$ cat src/rtl/mem_arbiter_pkg.sv
// Shared definitions for mem_arbiter: client IDs, arbiter state encoding,
// default burst length and a log2 helper used to size the beat address.
`ifndef MEM_DATA_BITS
`define MEM_DATA_BITS 128
`endif
`ifndef CPU_ADDR_BITS
`define CPU_ADDR_BITS 32
`endif

package mem_arbiter_pkg;

    localparam logic CLIENT_IC = 1'b0;
    localparam logic CLIENT_DC = 1'b1;

    localparam int DEFAULT_BEATS = 4;

    typedef enum logic {
        IDLE    = 1'b0,
        WR_DATA = 1'b1
    } arb_state_t;

    function automatic int ceil_log2(input int value);
        int result;
        result = 0;
        while ((1 << result) < value) begin
            result = result + 1;
        end
        return result;
    endfunction

endpackage

$ cat src/rtl/mem_arb_owner_fifo.sv
// One-bit synchronous FIFO recording which client owns each outstanding read,
// oldest entry presented combinationally on head.
module mem_arb_owner_fifo #(
    parameter int DEPTH = 2
) (
    input  logic clk,
    input  logic reset,
    input  logic push,
    input  logic push_id,
    input  logic pop,
    output logic head,
    output logic full,
    output logic empty
);

    localparam int PTR_W = (DEPTH > 1) ? $clog2(DEPTH) : 1;
    localparam int CNT_W = $clog2(DEPTH + 1);
    localparam logic [PTR_W-1:0] LAST_PTR = PTR_W'(DEPTH - 1);

    logic [DEPTH-1:0] slots;
    logic [PTR_W-1:0] rd_ptr;
    logic [PTR_W-1:0] wr_ptr;
    logic [CNT_W-1:0] count;
    logic             do_push;
    logic             do_pop;

    assign full    = (count == CNT_W'(DEPTH));
    assign empty   = (count == '0);
    assign do_push = push && !full;
    assign do_pop  = pop && !empty;
    assign head    = slots[rd_ptr];

    always_ff @(posedge clk) begin
        if (reset) begin
            rd_ptr <= '0;
            wr_ptr <= '0;
            count  <= '0;
        end else begin
            if (do_push) begin
                wr_ptr <= (wr_ptr == LAST_PTR) ? '0 : wr_ptr + 1'b1;
            end
            if (do_pop) begin
                rd_ptr <= (rd_ptr == LAST_PTR) ? '0 : rd_ptr + 1'b1;
            end
            // Simultaneous push and pop leaves occupancy unchanged.
            case ({do_push, do_pop})
                2'b10:   count <= count + 1'b1;
                2'b01:   count <= count - 1'b1;
                default: count <= count;
            endcase
        end
    end

    always_ff @(posedge clk) begin
        if (do_push) begin
            slots[wr_ptr] <= push_id;
        end
    end

endmodule

$ cat src/rtl/mem_arbiter.sv
// Arbitrates the instruction and data caches onto one memory port, locking the
// write channel per burst and routing read beats by an in-order owner queue.
// Define MEM_ARB_RR_EN for round-robin priority; otherwise dc always wins.
`ifndef MEM_DATA_BITS
`define MEM_DATA_BITS 128
`endif
`ifndef CPU_ADDR_BITS
`define CPU_ADDR_BITS 32
`endif

module mem_arbiter
    import mem_arbiter_pkg::*;
#(
    parameter int BEATS           = DEFAULT_BEATS,
    parameter int MAX_OUTSTANDING = 2,
    parameter int ADDR_W          = `CPU_ADDR_BITS - ceil_log2(`MEM_DATA_BITS / 8)
) (
    input  logic                        clk,
    input  logic                        reset,

    input  logic                        ic_req_valid,
    output logic                        ic_req_ready,
    input  logic [ADDR_W-1:0]           ic_req_addr,
    input  logic                        ic_req_rw,
    input  logic                        ic_req_data_valid,
    output logic                        ic_req_data_ready,
    input  logic [`MEM_DATA_BITS-1:0]   ic_req_data_bits,
    input  logic [`MEM_DATA_BITS/8-1:0] ic_req_data_mask,
    output logic                        ic_resp_valid,
    output logic [`MEM_DATA_BITS-1:0]   ic_resp_data,

    input  logic                        dc_req_valid,
    output logic                        dc_req_ready,
    input  logic [ADDR_W-1:0]           dc_req_addr,
    input  logic                        dc_req_rw,
    input  logic                        dc_req_data_valid,
    output logic                        dc_req_data_ready,
    input  logic [`MEM_DATA_BITS-1:0]   dc_req_data_bits,
    input  logic [`MEM_DATA_BITS/8-1:0] dc_req_data_mask,
    output logic                        dc_resp_valid,
    output logic [`MEM_DATA_BITS-1:0]   dc_resp_data,

    output logic                        mem_req_valid,
    input  logic                        mem_req_ready,
    output logic [ADDR_W-1:0]           mem_req_addr,
    output logic                        mem_req_rw,
    output logic                        mem_req_data_valid,
    input  logic                        mem_req_data_ready,
    output logic [`MEM_DATA_BITS-1:0]   mem_req_data_bits,
    output logic [`MEM_DATA_BITS/8-1:0] mem_req_data_mask,
    input  logic                        mem_resp_valid,
    input  logic [`MEM_DATA_BITS-1:0]   mem_resp_data
);

    localparam int CNT_W = (BEATS > 1) ? $clog2(BEATS) : 1;
    localparam logic [CNT_W-1:0] LAST_BEAT = CNT_W'(BEATS - 1);

    arb_state_t       state;
    arb_state_t       next_state;
    logic             wr_owner;
    logic [CNT_W-1:0] beat_cnt;
    logic [CNT_W-1:0] resp_cnt;

    logic             q_full;
    logic             q_empty;
    logic             q_head;
    logic             q_push;
    logic             q_pop;

    logic             pref;
    logic             ic_elig;
    logic             dc_elig;
    logic             any_elig;
    logic             winner;
    logic             win_rw;
    logic [ADDR_W-1:0] win_addr;
    logic             req_fire;
    logic             wr_beat_fire;
    logic             resp_routed;

`ifdef MEM_ARB_RR_EN
    logic prio;

    always_ff @(posedge clk) begin
        if (reset) begin
            prio <= CLIENT_DC;
        end else if (req_fire) begin
            prio <= ~prio;
        end
    end

    assign pref = prio;
`else
    assign pref = CLIENT_DC;
`endif

    // A read may only win while the owner queue has room for its ID.
    assign ic_elig  = ic_req_valid && (ic_req_rw || !q_full);
    assign dc_elig  = dc_req_valid && (dc_req_rw || !q_full);
    assign any_elig = ic_elig || dc_elig;
    assign winner   = (pref == CLIENT_DC) ? (dc_elig ? CLIENT_DC : CLIENT_IC)
                                          : (ic_elig ? CLIENT_IC : CLIENT_DC);
    assign win_rw   = (winner == CLIENT_DC) ? dc_req_rw   : ic_req_rw;
    assign win_addr = (winner == CLIENT_DC) ? dc_req_addr : ic_req_addr;

    assign req_fire     = mem_req_valid && mem_req_ready;
    assign wr_beat_fire = (state == WR_DATA) && mem_req_data_valid && mem_req_data_ready;
    assign resp_routed  = mem_resp_valid && !q_empty;
    assign q_push       = req_fire && !win_rw;
    assign q_pop        = resp_routed && (resp_cnt == LAST_BEAT);

    mem_arb_owner_fifo #(
        .DEPTH(MAX_OUTSTANDING)
    ) u_owner_fifo (
        .clk    (clk),
        .reset  (reset),
        .push   (q_push),
        .push_id(winner),
        .pop    (q_pop),
        .head   (q_head),
        .full   (q_full),
        .empty  (q_empty)
    );

    always_ff @(posedge clk) begin
        if (reset) begin
            state <= IDLE;
        end else begin
            state <= next_state;
        end
    end

    always_comb begin
        next_state = state;
        case (state)
            IDLE:    if (req_fire && win_rw) next_state = WR_DATA;
            WR_DATA: if (wr_beat_fire && (beat_cnt == LAST_BEAT)) next_state = IDLE;
            default: next_state = IDLE;
        endcase
    end

    always_comb begin
        mem_req_valid      = 1'b0;
        mem_req_addr       = win_addr;
        mem_req_rw         = win_rw;
        ic_req_ready       = 1'b0;
        dc_req_ready       = 1'b0;
        mem_req_data_valid = 1'b0;
        mem_req_data_bits  = (wr_owner == CLIENT_DC) ? dc_req_data_bits : ic_req_data_bits;
        mem_req_data_mask  = (wr_owner == CLIENT_DC) ? dc_req_data_mask : ic_req_data_mask;
        ic_req_data_ready  = 1'b0;
        dc_req_data_ready  = 1'b0;
        ic_resp_valid      = resp_routed && (q_head == CLIENT_IC);
        dc_resp_valid      = resp_routed && (q_head == CLIENT_DC);
        ic_resp_data       = mem_resp_data;
        dc_resp_data       = mem_resp_data;
        if (state == IDLE) begin
            mem_req_valid = any_elig;
            ic_req_ready  = any_elig && (winner == CLIENT_IC) && mem_req_ready;
            dc_req_ready  = any_elig && (winner == CLIENT_DC) && mem_req_ready;
        end else begin
            mem_req_data_valid = (wr_owner == CLIENT_DC) ? dc_req_data_valid : ic_req_data_valid;
            ic_req_data_ready  = (wr_owner == CLIENT_IC) && mem_req_data_ready;
            dc_req_data_ready  = (wr_owner == CLIENT_DC) && mem_req_data_ready;
        end
    end

    always_ff @(posedge clk) begin
        if (reset) begin
            wr_owner <= CLIENT_IC;
            beat_cnt <= '0;
            resp_cnt <= '0;
        end else begin
            if (req_fire && win_rw) begin
                wr_owner <= winner;
                beat_cnt <= '0;
            end else if (wr_beat_fire) begin
                beat_cnt <= (beat_cnt == LAST_BEAT) ? '0 : beat_cnt + 1'b1;
            end
            if (resp_routed) begin
                resp_cnt <= (resp_cnt == LAST_BEAT) ? '0 : resp_cnt + 1'b1;
            end
        end
    end

`ifndef SYNTHESIS
    always_ff @(posedge clk) begin
        if (!reset && mem_resp_valid && q_empty) begin
            $error("mem_arbiter: response beat dropped, no outstanding read");
        end
    end
`endif

endmodule

$ cat config.mk
export PLATFORM = asap7
export DESIGN_NAME = mem_arbiter
export DESIGN_NICKNAME = d
export VERILOG_FILES = /design/src/rtl/mem_arbiter_pkg.sv /design/src/rtl/mem_arb_owner_fifo.sv /design/src/rtl/mem_arbiter.sv
export SDC_FILE = /design/constraint.sdc
export NUM_CORES = 1
export LEC_CHECK = 0
export BUFFER_PORTS_ARGS = -buffer_cell BUFx2_ASAP7_75t_R
export CAP_MARGIN = 20
export CORE_AREA = 1.2 1.2 30.3 30.5
export CORNER = BC
export DETAILED_ROUTE_END_ITERATION = 10
export DIE_AREA = 0 0 31.5 31.7
export SLEW_MARGIN = 20
export SYNTH_ARGS = -nofsm -noshare
export SYNTH_HDL_FRONTEND = slang
export SYNTH_SLANG_ARGS = --single-unit
$ cat constraint.sdc
# times in ps, capacitances in fF
create_clock -name clk -period 490 [get_ports clk]
set_input_delay 0 -clock clk [delete_from_list [all_inputs] [get_ports clk]]
set_output_delay 0 -clock clk [all_outputs]
set_load 1 [all_outputs]
# [Word level (Yosys, flattened, before mapping)]
# Cells that the tools add are included.
# Widths: inputs -> output; s select.
[word_totals] regBits=12 input_bits=483 output_inout_bits=437
[op_classes] bitwise_logic=4 n_lt_le_gt_ge=3 addsub=6 n_mux=25 n_reduce_logical=30 n_eq_ne=5
[op_table] operator="$mux 128" n=1
[op_table] operator="$mux 28" n=1
[op_table] operator="$logic_and 1x1->1" n=21
[op_table] operator="$mux 1" n=16
[op_table] operator="$mux 16" n=1
[op_table] operator="$eq 2x2->1 const B" n=4
[op_table] operator="$add 2x1->2 const B" n=3
[op_table] operator="$lt 1x2->1 const B" n=2
[op_table] operator="$mux 2" n=2
[op_table] operator="$not 1->1" n=4
[op_table] operator="$pmux 2 s2" n=1
[op_table] operator="$logic_not 1->1" n=3
[op_table] operator="$logic_or 1x1->1" n=3
[op_table] operator="$add 1x1->1 const B" n=2
[op_table] operator="$bwmux 2" n=1
[op_table] operator="$eq 2x1->1 const B" n=1
[op_table] operator="$logic_not 2->1" n=1
[op_table] operator="$pmux 1 s2" n=1
[op_table] operator="$reduce_bool 2->1" n=1
[op_table] operator="$reduce_or 2->1" n=1
[op_table] operator="$sub 2x1->2 const B" n=1
[op_table] operator="$demux 1 s1" n=1
[op_table] operator="$ge 1x1->1 const B" n=1

# [Depth between registers and ports, before layout]
# Gate-level depths: netlist (run 1).
[logic_depth] depth_word=11 depth_mapped=8 depth_no_buf=6

# [Modules after synthesis]
# From an unflattened synthesis (run 1), not the netlist that was laid out.
[hier_totals] cells_unflattened=736 area_unflattened_um2=63.161
[by_module_without_submodules] module="mem_arbiter" n_inst=1 cells_per_inst=696 area_per_inst_um2=58.262
[by_module_without_submodules] module="mem_arb_owner_fifo" n_inst=1 cells_per_inst=40 area_per_inst_um2=4.899

# [Worst setup path after synthesis (run 1)]
# OpenSTA, ideal clock, no wires.
[synth_path] kind="reg2reg" start="register u_owner_fifo.count[0]" end="register u_owner_fifo.count[0]" required_time_ps=474.9 period_less_slack_ps=164.0 n_path_buf=1 path_stages_with_launch=7 setup_slack_ps=326.0 arrival_ps=148.9 cell_sequence="DFFHQNx1 -> BUFx3 -> NAND2x1 -> AND4x2 -> XNOR2x2 -> OA21x2 -> OA21x2"
[synth_between] elab_chain_len=11
[synth_lines] item="start, declared" line_no="mem_arb_owner_fifo.sv:23" text="logic [CNT_W-1:0] count;"
[synth_lines] item="start signal, assigned" line_no="mem_arb_owner_fifo.sv:47" text="2'b10: count <= count + 1'b1;"
[synth_lines] item="start signal, assigned" line_no="mem_arb_owner_fifo.sv:48" text="2'b01: count <= count - 1'b1;"
[synth_lines] item="start signal, assigned" line_no="mem_arb_owner_fifo.sv:49" text="default: count <= count;"
[synth_lines] item="$eq 2x2->1" line_no="mem_arb_owner_fifo.sv:27" text="assign full = (count == CNT_W'(DEPTH));"
[synth_lines] item="$logic_not 1->1" line_no="mem_arb_owner_fifo.sv:29, mem_arbiter.sv:98, mem_arbiter.sv:99"
[synth_lines] item="$logic_or 1x1->1, on equally long branches" line_no="mem_arbiter.sv:99, mem_arbiter.sv:98"
[synth_lines] item="$logic_and 1x1->1, on equally long branches" line_no="mem_arbiter.sv:99, mem_arbiter.sv:98"
[synth_lines] item="$mux 1 / $logic_or 1x1->1 (equally long branches)" line_no="mem_arbiter.sv:101, mem_arbiter.sv:100"
[synth_lines] item="$mux 1, on equally long branches" line_no="mem_arbiter.sv:103, mem_arbiter.sv:157"
[synth_lines] item="$logic_not 1->1 / $logic_and 1x1->1 (equally long branches)" line_no="mem_arbiter.sv:109, mem_arbiter.sv:106"
[synth_lines] item="$logic_and 1x1->1" line_no="mem_arbiter.sv:109" text="assign q_push = req_fire && !win_rw;"
[synth_lines] item="$logic_and 1x1->1" line_no="mem_arb_owner_fifo.sv:29" text="assign do_push = push && !full;"
[synth_lines] item="$eq 2x1->1 / $eq 2x2->1 (equally long branches)" line_no="mem_arb_owner_fifo.sv:46" text="case ({do_push, do_pop})"
[synth_lines] item="$pmux 2 s2 / $reduce_bool 2->1 (equally long branches)"
# Several ways; a longest one is shown, not always the timed one.
# A chain may end at the register's enable or synchronous reset.

# [Final worst setup path (run 1)]
[layout_path] start="register wr_owner" end="output mem_req_data_bits[122]"
[layout_between] elab_chain_len=1
[layout_lines] item="start, declared" line_no="mem_arbiter.sv:60" text="logic wr_owner;"
[layout_lines] item="start signal, assigned" line_no="mem_arbiter.sv:175" text="wr_owner <= winner;"
[layout_lines] item="$mux 128" line_no="mem_arbiter.sv:149" text="mem_req_data_bits = (wr_owner == CLIENT_DC) ? dc_req_data_bits : ic_req_data_bits;"
[layout_lines] item="end, declared" line_no="mem_arbiter.sv:49" text="output logic [`MEM_DATA_BITS-1:0] mem_req_data_bits,"
# Every way passes these cells.

==> impl_metrics.tcl, run 1 <==
set metrics [dict create \
    drc 0 \
    clockBufferDepth 2 \
    yosysSeqAreaShare_pct 5.56 \
    synth.ff_latch_count 12 \
    maxCapViolCount 0 \
    synth_warnings 1 \
    clkSlewWorstSetupHoldPaths_ps 9 \
    synth_area_leaders "BUFx2 (34%), AND2x2 (25%), AO21x1 (25%), DFFHQNx1 (5.6%), AOI21x1 (1.3%)" \
    wirelength_um 6120 \
    initial_core_util_pct 7.49 \
    r2r_setup_slack_ps 228 \
    netlist_instances 732 \
    peakVddDrop_uv 1700 \
    placed_area_um2 88.4 \
    grt_pass1_vias 7163 \
    grt_max_degree 67 \
    post_drt_wl_per_cell_um 4.90 \
    power.leakage_nw 56.4 \
    area_delta_synth_final_pct 41.7 \
    port_buffers 535 \
    gr-total-overflow 0 \
    gp_congestion 0.623 \
    cts_tree "done" \
    synthTopCellsByCount "BUFx2 (291), AND2x2 (179), AO21x1 (177)" \
    min_from "mem_resp_data[67]" \
    cts_max_level 1 \
    die_area_um2 999 \
    drtAntennaViolNets 0 \
    synth_cell_type_count 27 \
    min_path_cells 0 \
    min_delay_worst_endpoint "dc_resp_data[67]" \
    synth_largest_area_cell "BUFx2" \
    crit_type "reg2out" \
    clock-sinks 12 \
    grt_pass1_wl_um 7410 \
    drt_first_pass_iters 4 \
    status "complete, no violations" \
    vias 7660 \
    fin_area_um2 89.2 \
    worst_pin_slew_ps 180 \
    period_needed_ps 323 \
    instances_no_fill 1249 \
    synth_async_sr_flop_share_pct 0 \
    powerDensity_nw_per_um2 4340 \
    finalSetupTns_ps 0 \
    hold_viol_final 0 \
    max_slew_margin_pct 43.9 \
    synth_area_um2 62.9 \
    grt_use_total_pct 6.88 \
    setup_viol 0 \
    worstPathRequired_ps 490 \
    layout-drive-gt1-share_pct 75.7 \
    hp-class "in2out" \
    regToRegStartpoint "wr_owner" \
    nets 1465 \
    root_buffer "BUFx8" \
    yosysTopAreaCellShare_pct 33.7 \
    post-synth-top-count-cell "BUFx2" \
    r2r_end "state" \
    die_h_um 31.7 \
    synth_nets 1215 \
    rows 107 \
    io_pins 920 \
    max_clock_freq_mhz 3100 \
    final_max_slew_viol_count 0 \
    syn_area_per_cell_um2 0.0859 \
    fin_crit_sh_pct 65.9 \
    cp-start-kind "register" \
    fin_hold_ws_ps 0.0243 \
    clk_latency_ps 32 \
    endpoint_kind "output port" \
    fin_skew_ps 0.722 \
    cts_resized 0 \
    rsz0062_at_grt "no" \
    drt_iter0_markers 100 \
    cts_made_buffers 3 \
    avgViaCountPerCell 6.13 \
    place_hpwl_um 5700 \
    path_max_fanout 60 \
    antenna_cells 0 \
    synth-main-ff-cell "DFFHQNx1" \
    critPathArrivalTime_ps 323 \
    p_total_w 0.000387 \
    dp.cells 1244 \
    die_x_um 31.5 \
    rr_worst_depth 5 \
    coreArea_um2 839 \
]
==> worst max-delay path: stages, from the launching register on <==
cell	delay (ps)
DFFHQNx3	80
INVx3	53
BUFx3	56
AO21x1	35
BUFx2	15
==> area by class of cell <==
class	instances	area, um^2
clock buffers	4	0.642
fillers	3372	750
inverters	13	0.685
multi-input cells	411	37.0
flip-flops and latches	12	3.53
well taps	268	7.81
repair buffers	541	39.5
==> what timing repair did <==
action	4_1_cts	5_1_grt
hold buffers	1	0
endpoints found under the hold margin	1	0
setup buffers	0	0
==> cell families (layout without fill, tap and decap cells) <==
group           Yosys count  in the layout  synth area share [%]
xor+xnor                  2              2                 0.510
simple gates            215            215                  30.6
compound gates          194            194                  27.7
buf+inv                 309            558                  35.7
flops                    12             12                  5.56
==> worst max path at each step <==
stage | endpoint | cells past startpoint | slack [ps] | start
after floorplan | u_owner_fifo.count[0] | 6 | 326 | u_owner_fifo.count[0]
after global placement | mem_req_data_bits[0] | 4 | 207 | wr_owner
after detailed placement | mem_req_data_bits[122] | 4 | 203 | wr_owner
after CTS | mem_req_data_bits[122] | 4 | 169 | wr_owner
after global routing | mem_req_data_bits[122] | 4 | 145 | wr_owner
final | mem_req_data_bits[122] | 4 | 167 | wr_owner
==> sequential cells by signal, summed over array words and instances, names as in the netlist <==
| signal | count |
|---|---|
| beat_cnt | 2 |
| resp_cnt | 2 |
| u_owner_fifo.count | 2 |
| u_owner_fifo.slots | 2 |
| state | 1 |
| u_owner_fifo.rd_ptr | 1 |
| u_owner_fifo.wr_ptr | 1 |
| wr_owner | 1 |
==> stage by stage <==
stage	util, %	setup slack, ps
after floorplan	-	326
after global placement	10.5	207
after detailed placement	10.5	203
after CTS	10.6	169
after global routing	10.6	145
final	10.6	167
==> layer usage <==
| metal | track usage (%) | routed length, um | part of all wire, % |
|---|---|---|---|
| M2 | 9.71 | 1490 | 24 |
| M3 | 8.58 | 1730 | 28 |
| M4 | 8.29 | 1440 | 23 |
| M5 | 8.22 | 1310 | 21 |
| M6 | 1.34 | 137 | 2.2 |
| M7 | 0.156 | 16 | 0.26 |
==> cells in the final DEF, fill, tap and decap left out, drive strengths merged <==
master,instances
BUF,545
AND2,180
AO21,177
INV,13
DFFHQN,12
AND3,9
AOI21,7
OR3,7
NAND2,6
OA21,5
AND4,4
NOR2,3
OAI21,2
NOR3,2
OR5,2
XNOR2,2
OAI22,1
OR2,1
AO22,1
AO32,1
OR4,1
==> power by group <==
group / internal, W / switching (W)
Sequential: 0.0000441 / 0.00000691
Clock: 0.0000326 / 0.0000140
Combinational: 0.000173 / 0.000117
No activity file was read; power rests on OpenSTA's default activity.
==> inputs of run 2 (changes only) <==
CORE_AREA = 1.2 1.2 30.4 30.6   (was 1.2 1.2 30.3 30.5)
DIE_AREA = 0 0 31.6 31.8   (was 0 0 31.5 31.7)
clock period = 330 ps   (was 490 ps; I/O delays follow)
==> run 2 against run 1 <==
Routed wire length fell by 3.6%. Cell count is 0.64% higher. Via count rose by 0.84%. Non-clock buffer count increased by 5. Design area is 0.64% higher. Sequential power up 43%. Die area rose by 0.63%. Worst hold slack about the same. Clock power rose by 50%. Combinational power increased by 49%. Sequential share of layout area barely moved.
==> impl_metrics.tcl, run 2 (same netlist as run 1, synthesis figures left out) <==
set metrics [dict create \
    rsz0062_at_grt "no" \
    die_x_um 31.6 \
    drt_first_pass_iters 4 \
    worst_pin_slew_ps 188 \
    grt_use_total_pct 6.57 \
    clkSlewWorstSetupHoldPaths_ps 9 \
    setup_viol 0 \
    coreArea_um2 849 \
    critPathArrivalTime_ps 271 \
    maxCapViolCount 0 \
    finalSetupTns_ps 0 \
    max_slew_margin_pct 41.3 \
    cts_resized 0 \
    layout-drive-gt1-share_pct 75.9 \
    place_hpwl_um 5530 \
    area_delta_synth_final_pct 42.7 \
    gr-total-overflow 0 \
    cts_hold_buf 1 \
    p_int_w 0.000371 \
    grt_pass1_wl_um 7140 \
    drc 0 \
    antenna_cells 0 \
    crit_type "reg2out" \
    p_seq_share_pct 12.7 \
    worstPathRequired_ps 330 \
    p_sw_share_pct 35.2 \
    hold_viol_final 0 \
    die_h_um 31.8 \
    clock-sinks 12 \
    avgViaCountPerCell 6.14 \
    final_max_slew_viol_count 0 \
    path_max_fanout 44 \
    cts_tree "done" \
    peakVddDrop_uv 3100 \
    nFillCells 3369 \
    p_sw_w 0.000202 \
    fin_skew_ps 0.651 \
    port_buffers 535 \
    root_buffer "BUFx8" \
    final_cell_mix "BUFx2 (536), AND2x2 (179), AO21x1 (177)" \
    cts_made_buffers 3 \
    nets 1470 \
    fin_area_um2 89.7 \
    io_pins 920 \
    endpoint_kind "output port" \
    multi_input_area_um2 37.0 \
    period_needed_ps 271 \
    setup_ws_ps 58.9 \
    cp-start-kind "register" \
    cts_setup_buffers 0 \
    max_clock_freq_mhz 3690 \
    r2r_setup_slack_ps 120 \
    vias 7724 \
    grt_pass1_vias 7466 \
    fin_crit_sh_pct 82.2 \
    gp_congestion 0.599 \
    drt_iter0_markers 86 \
    clkPwrFrac_pct 12.2 \
    wirelength_um 5900 \
    status "complete, no violations" \
    drtAntennaViolNets 0 \
    clk_latency_ps 33 \
    comb_power_share_pct 75.1 \
    fin_hold_ws_ps 0.0322 \
    pre_cts_slack_ps 108 \
    hp-class "in2out" \
    post_drt_wl_per_cell_um 4.70 \
    die_area_um2 1000 \
    rows 108 \
    placed_area_um2 89.0 \
    initial_core_util_pct 7.41 \
    grt_max_degree 45 \
    final_common_cell "BUFx2" \
    cts_max_level 1 \
    power.leakage_nw 57.0 \
    clockBufferDepth 2 \
    seqCellArea_um2 3.51 \
    powerDensity_nw_per_um2 6390 \
]
## run 2: path summary, 6_finish.rpt
check                           to             startpoint  depth (start not counted)
max           mem_req_data_bits[6]               wr_owner                          4
min               ic_resp_data[70]      mem_resp_data[70]                          0
max reg2reg                  state               wr_owner                          5
min reg2reg  u_owner_fifo.slots[1]  u_owner_fifo.slots[1]                          1
## run 2: layout make-up
type / instances / area share (%)
multi-input combinational: 411 / 41.2
sequential: 12 / 3.92
clock buffer: 4 / 0.715
tap: 271 / 8.81
inverter: 13 / 0.764
timing repair buffer: 546 / 44.6
## run 2: layer usage
layer  track usage, %  routed length [um]
M6               1.31                 123
M7             0.0556                   6
M3               7.27                1460
M2               8.74                1390
M4               9.49                1610
M5               8.15                1310
## run 2: power by group through the flow
stage          Clock [W]  Sequential (W)  Combinational, W
6_report       0.0000700       0.0000730          0.000430
5_1_grt        0.0000725       0.0000734          0.000459
4_1_cts        0.0000710       0.0000729          0.000443
3_5_place_dp           0       0.0000744          0.000441
3_3_place_gp           0       0.0000743          0.000442
2_1_floorplan          0       0.0000708          0.000287
## run 2: metrics by stage
step | power [W] | utilization (%) | std cells
6_report | 0.000573 | 10.6 | 1257
5_1_grt | 0.000605 | 10.6 | 1257
4_1_cts | 0.000587 | 10.6 | 1257
3_5_place_dp | 0.000515 | 10.5 | 1252
3_3_place_gp | 0.000517 | 10.5 | 1252
2_1_floorplan | 0.000358 | - | 732
## run 2: worst max-delay path, stage by stage (launching register included)
cell      delay, ps
DFFHQNx2         64
BUFx3            30
AND2x2           44
AO21x1           20
BUFx2            18
==> inputs of run 3 (changes only) <==
clock period = 255 ps   (was 330 ps; I/O delays follow)
==> run 3 against run 2 <==
Clock-buffer cell count unchanged. Routed wire length increased by 4.4%. Flip-flop and latch count unchanged. Largest cell class unchanged. Non-clock buffer count increased by 6. Cell count increased by 0.48%. Worst hold slack about the same. Utilization increased by 0.088 points. Critical path depth increased by 1. Power increased by 30%. Setup slack got worse by 47 ps. Die area unchanged. Global-route usage increased by 0.28 points.
==> impl_metrics.tcl, run 3 (same netlist as run 1, synthesis figures left out) <==
set metrics [dict create \
    status "complete, no violations" \
    final_cell_mix "BUFx2 (536), AND2x2 (179), AO21x1 (175)" \
    clk_latency_ps 33 \
    gr-total-overflow 0 \
    layout-drive-gt1-share_pct 76.2 \
    max_stage_delay_ps 54 \
    clock-sinks 12 \
    final_common_cell "BUFx2" \
    rows 108 \
    wirelength_um 6160 \
    worstPathRequired_ps 255 \
    crit_buf_inv 4 \
    worst_pin_slew_ps 115 \
    die_area_um2 1000 \
    cts_max_level 1 \
    rsz0062_at_grt "yes" \
    p_total_w 0.000748 \
    grt_use_total_pct 6.85 \
    fin_crit_sh_pct 95.5 \
    io_pins 920 \
    clockBufferDepth 2 \
    die_x_um 31.6 \
    nets 1476 \
    hp-class "in2out" \
    initial_core_util_pct 7.41 \
    drt_first_pass_iters 4 \
    p_int_w 0.000483 \
    fin_skew_ps 0.741 \
    avgViaCountPerCell 6.10 \
    final_max_slew_viol_count 0 \
    root_buffer "BUFx8" \
    max_slew_margin_pct 64.0 \
    cts_tree "done" \
    critPathTopFamily "buffers and inverters" \
    gp_congestion 0.616 \
    critPathArrivalTime_ps 244 \
    comb_power_share_pct 75.3 \
    path_max_fanout 48 \
    cts_made_buffers 3 \
    drt_iter0_markers 76 \
    crit_chain "INVx3 -> BUFx3 -> BUFx6f -> AO21x2 -> BUFx2" \
    finalSetupTns_ps 0 \
    max_clock_freq_mhz 4110 \
    p_seq_share_pct 12.5 \
    setup_viol 0 \
    clkSlewWorstSetupHoldPaths_ps 9 \
    peakVddDrop_uv 2350 \
    dp.cells 1255 \
    clkPwrFrac_pct 12.3 \
    powerDensity_nw_per_um2 8260 \
    power.leakage_nw 58.1 \
    hold_viol_final 0 \
    setup_ws_ps 11.4 \
    place_hpwl_um 5760 \
    instances_no_fill 1263 \
    crit_type "reg2out" \
    period_needed_ps 244 \
    port_buffers 535 \
    maxCapViolCount 0 \
    drtAntennaViolNets 0 \
    drc 0 \
    antenna_cells 0 \
    cp_slowest_cell "DFFHQNx3" \
    grt_pass1_wl_um 7420 \
    coreArea_um2 849 \
    pre_cts_slack_ps 29.8 \
    vias 7702 \
    grt_max_degree 49 \
    grt_pass1_vias 7676 \
    area_delta_synth_final_pct 43.8 \
    p_sw_share_pct 35.4 \
    p_sw_w 0.000264 \
    post_drt_wl_per_cell_um 4.88 \
    die_h_um 31.8 \
    cp-start-kind "register" \
    endpoint_kind "output port" \
]
-- run 3: cell types whose count changed in the layout (fill, tap and decap cells not counted), sizes merged --
| cell | change |
|---|---|
| BUF | +6 |
-- run 3: stage by stage --
stage / hold WS (ps) / area, um^2 / util, %
2_1_floorplan: 9.41 / 62.9 / -
3_3_place_gp: 0.0309 / 89.4 / 10.5
3_5_place_dp: 0.0309 / 89.4 / 10.5
4_1_cts: 0.0309 / 90.3 / 10.6
5_1_grt: 0.0221 / 90.5 / 10.7
6_report: 0.0322 / 90.5 / 10.7
-- run 3: final timing paths --
check / start / end / slack [ps] / cells after the start
worst max-delay path: wr_owner / mem_req_data_mask[11] / 11 / 5
worst min-delay path: mem_resp_data[70] / ic_resp_data[70] / 0.03 / 0
worst max register to register: wr_owner / wr_owner / 47 / 4
worst min register to register: u_owner_fifo.slots[0] / u_owner_fifo.slots[0] / 36 / 1
-- run 3: timing repair --
action / in CTS / in global routing
endpoints found under the hold margin: 1 / 0
setup endpoints to repair: 8 / 44
gates resized for setup: 1 / 2
hold buffers: 1 / 0
pin swaps: 0 / 1
setup buffers: 1 / 2
-- run 3: cell type report --
| class | instances | area [um^2] |
|---|---|---|
| Clock buffer | 4 | 0.642 |
| Fill cell | 3364 | 758 |
| Inverter | 13 | 0.685 |
| Multi-Input combinational cell | 411 | 37.0 |
| Sequential cell | 12 | 3.53 |
| Tap cell | 271 | 7.90 |
| Timing Repair Buffer | 552 | 40.7 |
-- run 3: power groups by stage --
| stage | clock network, W | logic [W] | registers, W |
|---|---|---|---|
| after global routing | 0.0000955 | 0.000596 | 0.0000940 |
| after global placement | 0 | 0.000574 | 0.0000970 |
| after floorplan | 0 | 0.000372 | 0.0000916 |
| after CTS | 0.0000931 | 0.000574 | 0.0000948 |
| after detailed placement | 0 | 0.000569 | 0.0000973 |
| final | 0.0000916 | 0.000563 | 0.0000932 |
-- run 3: routing by layer --
metal  track usage (%)  routed length (um)  vias up
M3                8.63                1720      789
M2                9.48                1540     3463
M6                1.35                 141       17
M5                8.07                1290      127
M7              0.0556                   7        -
M1                   -                   -     2638
M4                8.54                1460      668
-- run 3: worst reg2reg max path, stage delays in order, from the launching register on --
cell and delay [ps]:
DFFHQNx3 54, INVx3 10, BUFx3 24, BUFx6f 37, AO32x1 80
